===== src/rtl/ni_read_rqst_queue.sv =====
// Read-request FIFO for the NI input unit: queues READ-flit addresses and issues them when the router can accept a response.
// Optional same-cycle bypass of an empty queue is enabled by defining NI_RRQ_BYPASS_EN.
module ni_read_rqst_queue #(
    parameter int unsigned DEPTH     = 4,
    parameter logic [3:0]  INFO_READ = 4'd6,
    parameter int unsigned ADDR_W    = 6
) (
    input  logic              clk,
    input  logic              rst,
    input  logic              in_data_valid,
    input  logic [35:0]       in_data,
    input  logic              router_rdy,
    output logic              read_rqst_read_en,
    output logic              ni_read_rqst,
    output logic [ADDR_W-1:0] ni_read_addr
);

    localparam int unsigned PTR_W = $clog2(DEPTH);
    localparam int unsigned CNT_W = $clog2(DEPTH + 1);
    localparam logic [CNT_W-1:0] CNT_FULL = CNT_W'(DEPTH);

    logic [ADDR_W-1:0] mem_q [DEPTH];
    logic [PTR_W-1:0]  wr_ptr_q, wr_ptr_d;
    logic [PTR_W-1:0]  rd_ptr_q, rd_ptr_d;
    logic [CNT_W-1:0]  count_q, count_d;

    logic              push;
    logic              pop;
    logic              wr_en;
    logic              empty;
    logic              full;
    logic              bypass;
    logic [ADDR_W-1:0] in_addr;
    logic              unused_in_bits;

    assign in_addr        = in_data[16 +: ADDR_W];
    assign unused_in_bits = ^{in_data[31:16+ADDR_W], in_data[15:0]};

    assign push  = in_data_valid && (in_data[35:32] == INFO_READ);
    assign empty = (count_q == '0);
    assign full  = (count_q == CNT_FULL);
    assign pop   = !empty && router_rdy;

`ifdef NI_RRQ_BYPASS_EN
    assign bypass = empty && push && router_rdy;
`else
    assign bypass = 1'b0;
`endif

    // A push into a full queue is only accepted when the head leaves in the same cycle.
    assign wr_en = push && !bypass && (!full || pop);

    always_comb begin
        wr_ptr_d = wr_ptr_q;
        rd_ptr_d = rd_ptr_q;
        count_d  = count_q;
        if (wr_en) begin
            wr_ptr_d = wr_ptr_q + PTR_W'(1);
        end
        if (pop) begin
            rd_ptr_d = rd_ptr_q + PTR_W'(1);
        end
        case ({wr_en, pop})
            2'b10:   count_d = count_q + CNT_W'(1);
            2'b01:   count_d = count_q - CNT_W'(1);
            default: count_d = count_q;
        endcase
    end

    always_ff @(posedge clk) begin
        if (!rst) begin
            wr_ptr_q <= '0;
            rd_ptr_q <= '0;
            count_q  <= '0;
            for (int i = 0; i < int'(DEPTH); i++) begin
                mem_q[i] <= '0;
            end
        end else begin
            wr_ptr_q <= wr_ptr_d;
            rd_ptr_q <= rd_ptr_d;
            count_q  <= count_d;
            if (wr_en) begin
                mem_q[wr_ptr_q] <= in_addr;
            end
        end
    end

    always_comb begin
        ni_read_rqst      = !empty;
        read_rqst_read_en = pop;
        ni_read_addr      = empty ? '0 : mem_q[rd_ptr_q];
        if (bypass) begin
            ni_read_rqst      = 1'b1;
            read_rqst_read_en = 1'b1;
            ni_read_addr      = in_addr;
        end
    end

endmodule


===== config.mk =====
export PLATFORM = asap7
export DESIGN_NAME = ni_read_rqst_queue
export DESIGN_NICKNAME = d
export VERILOG_FILES = /design/src/rtl/ni_read_rqst_queue.sv
export SDC_FILE = /design/constraint.sdc
export NUM_CORES = 1
export LEC_CHECK = 0
export ABC_AREA = 1
export BUFFER_PORTS_ARGS = -buffer_cell BUFx4_ASAP7_75t_R
export CAP_MARGIN = 20
export CORE_MARGIN = 1
export CORE_UTILIZATION = 40
export CORNER = BC
export CTS_CLUSTER_SIZE = 8
export DETAILED_ROUTE_END_ITERATION = 12
export PLACE_DENSITY = 0.61
export SYNTH_ARGS = -nofsm -noshare
export SYNTH_HDL_FRONTEND = slang
export SYNTH_SLANG_ARGS = --single-unit

===== constraint.sdc =====
# times in ps, capacitances in fF
create_clock -name clk -period 270 [get_ports clk]
set_input_delay 27 -clock clk [delete_from_list [all_inputs] [get_ports clk]]
set_output_delay 27 -clock clk [all_outputs]
set_load 1 [all_outputs]

Yosys cells after proc, flatten, opt, wreduce, memory -nomap -nowiden
Memory sizes are Yosys's and may differ from the RTL's. A register that Yosys moved wholly into a read port is not among the register bits.
Index checks and enable logic that the tools add are counted.
{ "op_classes": {"n_addsub": 4, "mul": 0, "div_mod_pow": 0, "magnitude_cmp": 0, "eq_ne": 4, "n_shift": 0, "n_mux": 11, "bitwise_logic": 0, "n_reduce_logical": 9} }
{ "ops": {"columns": ["operator", "count"], "rows": [
  ["$mux W6", 2],
  ["$mux W2", 3],
  ["$pmux W3 S2", 1],
  ["$reduce_or A6 Y1", 1],
  ["$mux W1", 5],
  ["$add A2 B1 Y2 const B", 2],
  ["$eq A4 B3 Y1 const B", 1],
  ["$add A3 B1 Y3 const B", 1],
  ["$eq A3 B3 Y1 const B", 1],
  ["$logic_and A1 B1 Y1", 3],
  ["$logic_not A3 Y1", 1],
  ["$sub A3 B1 Y3 const B", 1],
  ["$eq A2 B1 Y1 const B", 1],
  ["$eq A2 B2 Y1 const B", 1],
  ["$logic_not A1 Y1", 2],
  ["$reduce_bool A2 Y1", 1],
  ["$logic_or A1 B1 Y1", 1]
]} }
{ "word_totals": {"reg_bits": 7, "latch_bits": 0, "ramBits": 24, "mem_bits_ro": 0, "inputBits": 40, "output_inout_bits": 8, "elab_cells": 32, "n_memories": 1} }
{ "memory_table": {"columns": ["memory", "depth", "word_bits", "read_ports", "rd_clocked_by_memory_dff", "write_ports", "line", "text"], "rows": [
  ["mem_q", 4, 6, 1, 1, 4, "22", "logic [ADDR_W-1:0] mem_q [DEPTH];"]
]} }

Logic depth before layout (Yosys ltp)
{ "logic_depth": {"ltp_word": 10, "mapped_depth": 8, "depth_no_buf": 8} }

Worst setup path before layout
No wires, ideal clock.
{ "synth_path": {"path_kind": "register to register", "start": "register count_q[1]", "end": "memory mem_q[1][0]", "setup_ps": 11.9, "t_arrival_ps": 152.9, "t_required_ps": 258.1, "path_slack_ps": 105.2, "path_stages_with_launch": 7, "path_buffers": 0, "synth_period_minus_slack_ps": 164.8, "path_cell_list": "DFFHQNx1 AND2x4 NAND2x2 NAND2x2 NOR2x2 NAND2x1 OAI22x1"} }
{ "synth_lines": {"columns": ["item", "line", "text"], "rows": [
  ["from (decl)", "25", "logic [CNT_W-1:0] count_q, count_d;"],
  ["from (signal assigned)", "81", "count_q <= count_d;"],
  ["to (decl)", "22", null]
]} }

==> results.ini <==
[finish]
syn_to_final_growth_pct = 16.7
nNetsFinal = 243
diodes = 0
layout-drive-gt1-share_pct = 23.3
final_cells = 258

[power]
p_leak_uw = 0.0162
pwr-share-clk_pct = 23.9
seqPwrFrac_pct = 45.2
p_int_uw = 306
peakVddDrop_uv = 3310
p_sw_uw = 146
combPwrFrac_pct = 30.9
switching_share_pct = 32.4
cellPowerDensity_mw_per_mm2 = 16100

[setup_path]
setup.worst_path.class = reg2out
end_kind = primary output
cp.arrival_ps = 187
critPathRequiredTime_ps = 243
cp_max_fo = 7
reg2reg_depth = 6
cp-start-kind = register

[sta]
setup-tns-final_ps = 0
setup_viol = 0
rsz0062_at_grt = no
period_needed_ps = 214
layout_setup_ws_ps = 56.3
period_share_pct = 79.2
tightest_slew_ps = 73.8
max-slew-margin-rel_pct = 77.0
fin_skew_ps = 3.04
fmax_mhz = 4680
drv_slew = 0
final_hold_viol_count = 0

[drt]
drcViolationCount = 0
drtIter0Drc = 42
route.m4.wl_um = 34
vias_per_cell = 6.38
num_vias = 1645
wl_m2_um = 169
m3_length_um = 217
final_antenna_net_count = 0
dr.pass1.iters = 2
wl_per_cell_um = 1.69
wl_um = 435

[place]
portBuffers = 21
hpwl_um = 332
dp.cells = 252
routabilityCongestion = 0.515
place_ws_ps = 81.5

[logic_synthesis]
synth.distinct_cells = 20
syn_area_um2 = 24.1
ys_ff_latch = 33
synth_comb_area_leader = compound AO/OA/AOI/OAI gates
synth_xor_area_share_pct = 0
synthTopCellsByArea = DFFHQNx1 (40%), OAI22x1 (11%), AO21x1 (11%)
synth_fp_nets = 220
post-synth-top-count-cell = DFFHQNx1
yosysTopAreaCell = DFFHQNx1
yosysWarnings = 1
synthAdderAreaFrac_pct = 0
synth_top_area_share_pct = 39.9
async_reset_ff_share_pct = 0
avgSynthCellArea_um2 = 0.134
synth_compound_area_share_pct = 30.9
synthCells = 180
synthSimpleGateAreaFrac_pct = 23.4
ys.flop_type = DFFHQNx1
yosys-top-cells-count = DFFHQNx1 (33), AO21x1 (29), INVx1 (21)
ys_seq_area_share_pct = 39.9

[clock_tree]
cts_tree = done
holdBufCountCts = 0
cts.sinks = 33
postCtsResizedCells = 0
htree_levels = 2
clk_pin_slew_ps = 21
cts_made_buffers = 5
cts_setup_buffers = 0
clk_latency_ps = 37
cts_max_path_buffers = 2
cts_root_buf = BUFx2

[outcome]
status = complete, no violations

[grt]
grt_pass1_wl_um = 727
grt_max_degree = 13
grt_usage_pct = 5.94
overflow = 0
grt_pass1_vias = 1582

[worst_hold_path]
min_path_cells = 3
hp-class = in2reg

[floorplanning]
rows = 28
core_um2 = 58.4
dieArea_um2 = 95.3
die_y_um = 9.76
fp.dieW_um = 9.76
io-pin-count = 48
start_util_pct = 41.3

[run]
drv_cap = 0

-- cells in the final DEF, fill, tap and decap left out, types with 3 or more instances in the layout --
cell      instances
NOR2x1           16
AOI21x1           9
DFFHQNx1         33
AO21x1           29
NAND2x2           5
NOR2x2            3
OR4x1             4
BUFx4            21
OA21x2            4
OAI21x1           7
NAND3x1           4
OAI22x1          18
NAND2x1          12
INVx1            21
BUFx2             5
-- power groups by stage --
stage	clock network (uW)	logic (uW)	registers [uW]
final	108	140	204
after global routing	114	146	205
after CTS	110	140	204
after detailed placement	0	140	212
after global placement	0	137	212
after floorplan	0	106	212
-- area by class of cell --
cell class,count,area (um^2)
Fill cell,303,30.3
Multi-Input combinational cell,119,13.1
Sequential cell,33,9.62
Timing Repair Buffer,22,2.23
Tap cell,56,1.63
Inverter,22,0.977
Clock buffer,6,0.598
-- path summary, 6_finish.rpt --
path	slack [ps]	end	from
max	56	ni_read_addr[4]	register
min	9	count_q[2]	rst
max reg2reg	84	mem_q[1][2]	count_q[2]
min reg2reg	34	mem_q[3][3]	mem_q[3][3]
-- per-layer routing --
layer  vias up  track usage (%)  share of wire [%]
M7           -                0                  0
M4          16             2.28                7.8
M6           0                0                  0
M5           0             2.15                3.2
M1         654                -                  -
M2         900             12.8                 39
M3          75             11.7                 50
-- logic make-up (layout without fill, tap and decap cells) --
family	after synthesis	count (layout)
AO/OA/AOI/OAI	67	67
AND/OR/NAND/NOR	52	52
flip-flops	33	33
buffers and inverters	28	50
-- per-stage QoR --
step                      total power [uW]  instance area [um^2]  hold slack [ps]  utilization, %
after floorplan                        317                  24.1             26.1               -
after detailed placement               352                  27.5             34.3            47.2
after global routing                   465                  28.1             7.70            48.2
after global placement                 349                  27.5             34.1            47.2
after CTS                              455                  28.1             8.30            48.2
final                                  452                  28.1             9.39            48.2
-- sequential cells by signal (all words and copies together) (netlist names), named ones only --
name / flops
rd_ptr_q: 2
wr_ptr_q: 2
mem_q: 24
count_q: 3
-- critical path, cell delays in order (launching register included) --
cell,delay [ps]
DFFHQNx1,55
INVx1,26
AO21x1,21
AO21x1,18
AOI21x1,8
BUFx4,21
Note: power is estimated with default switching activity, not from simulation.
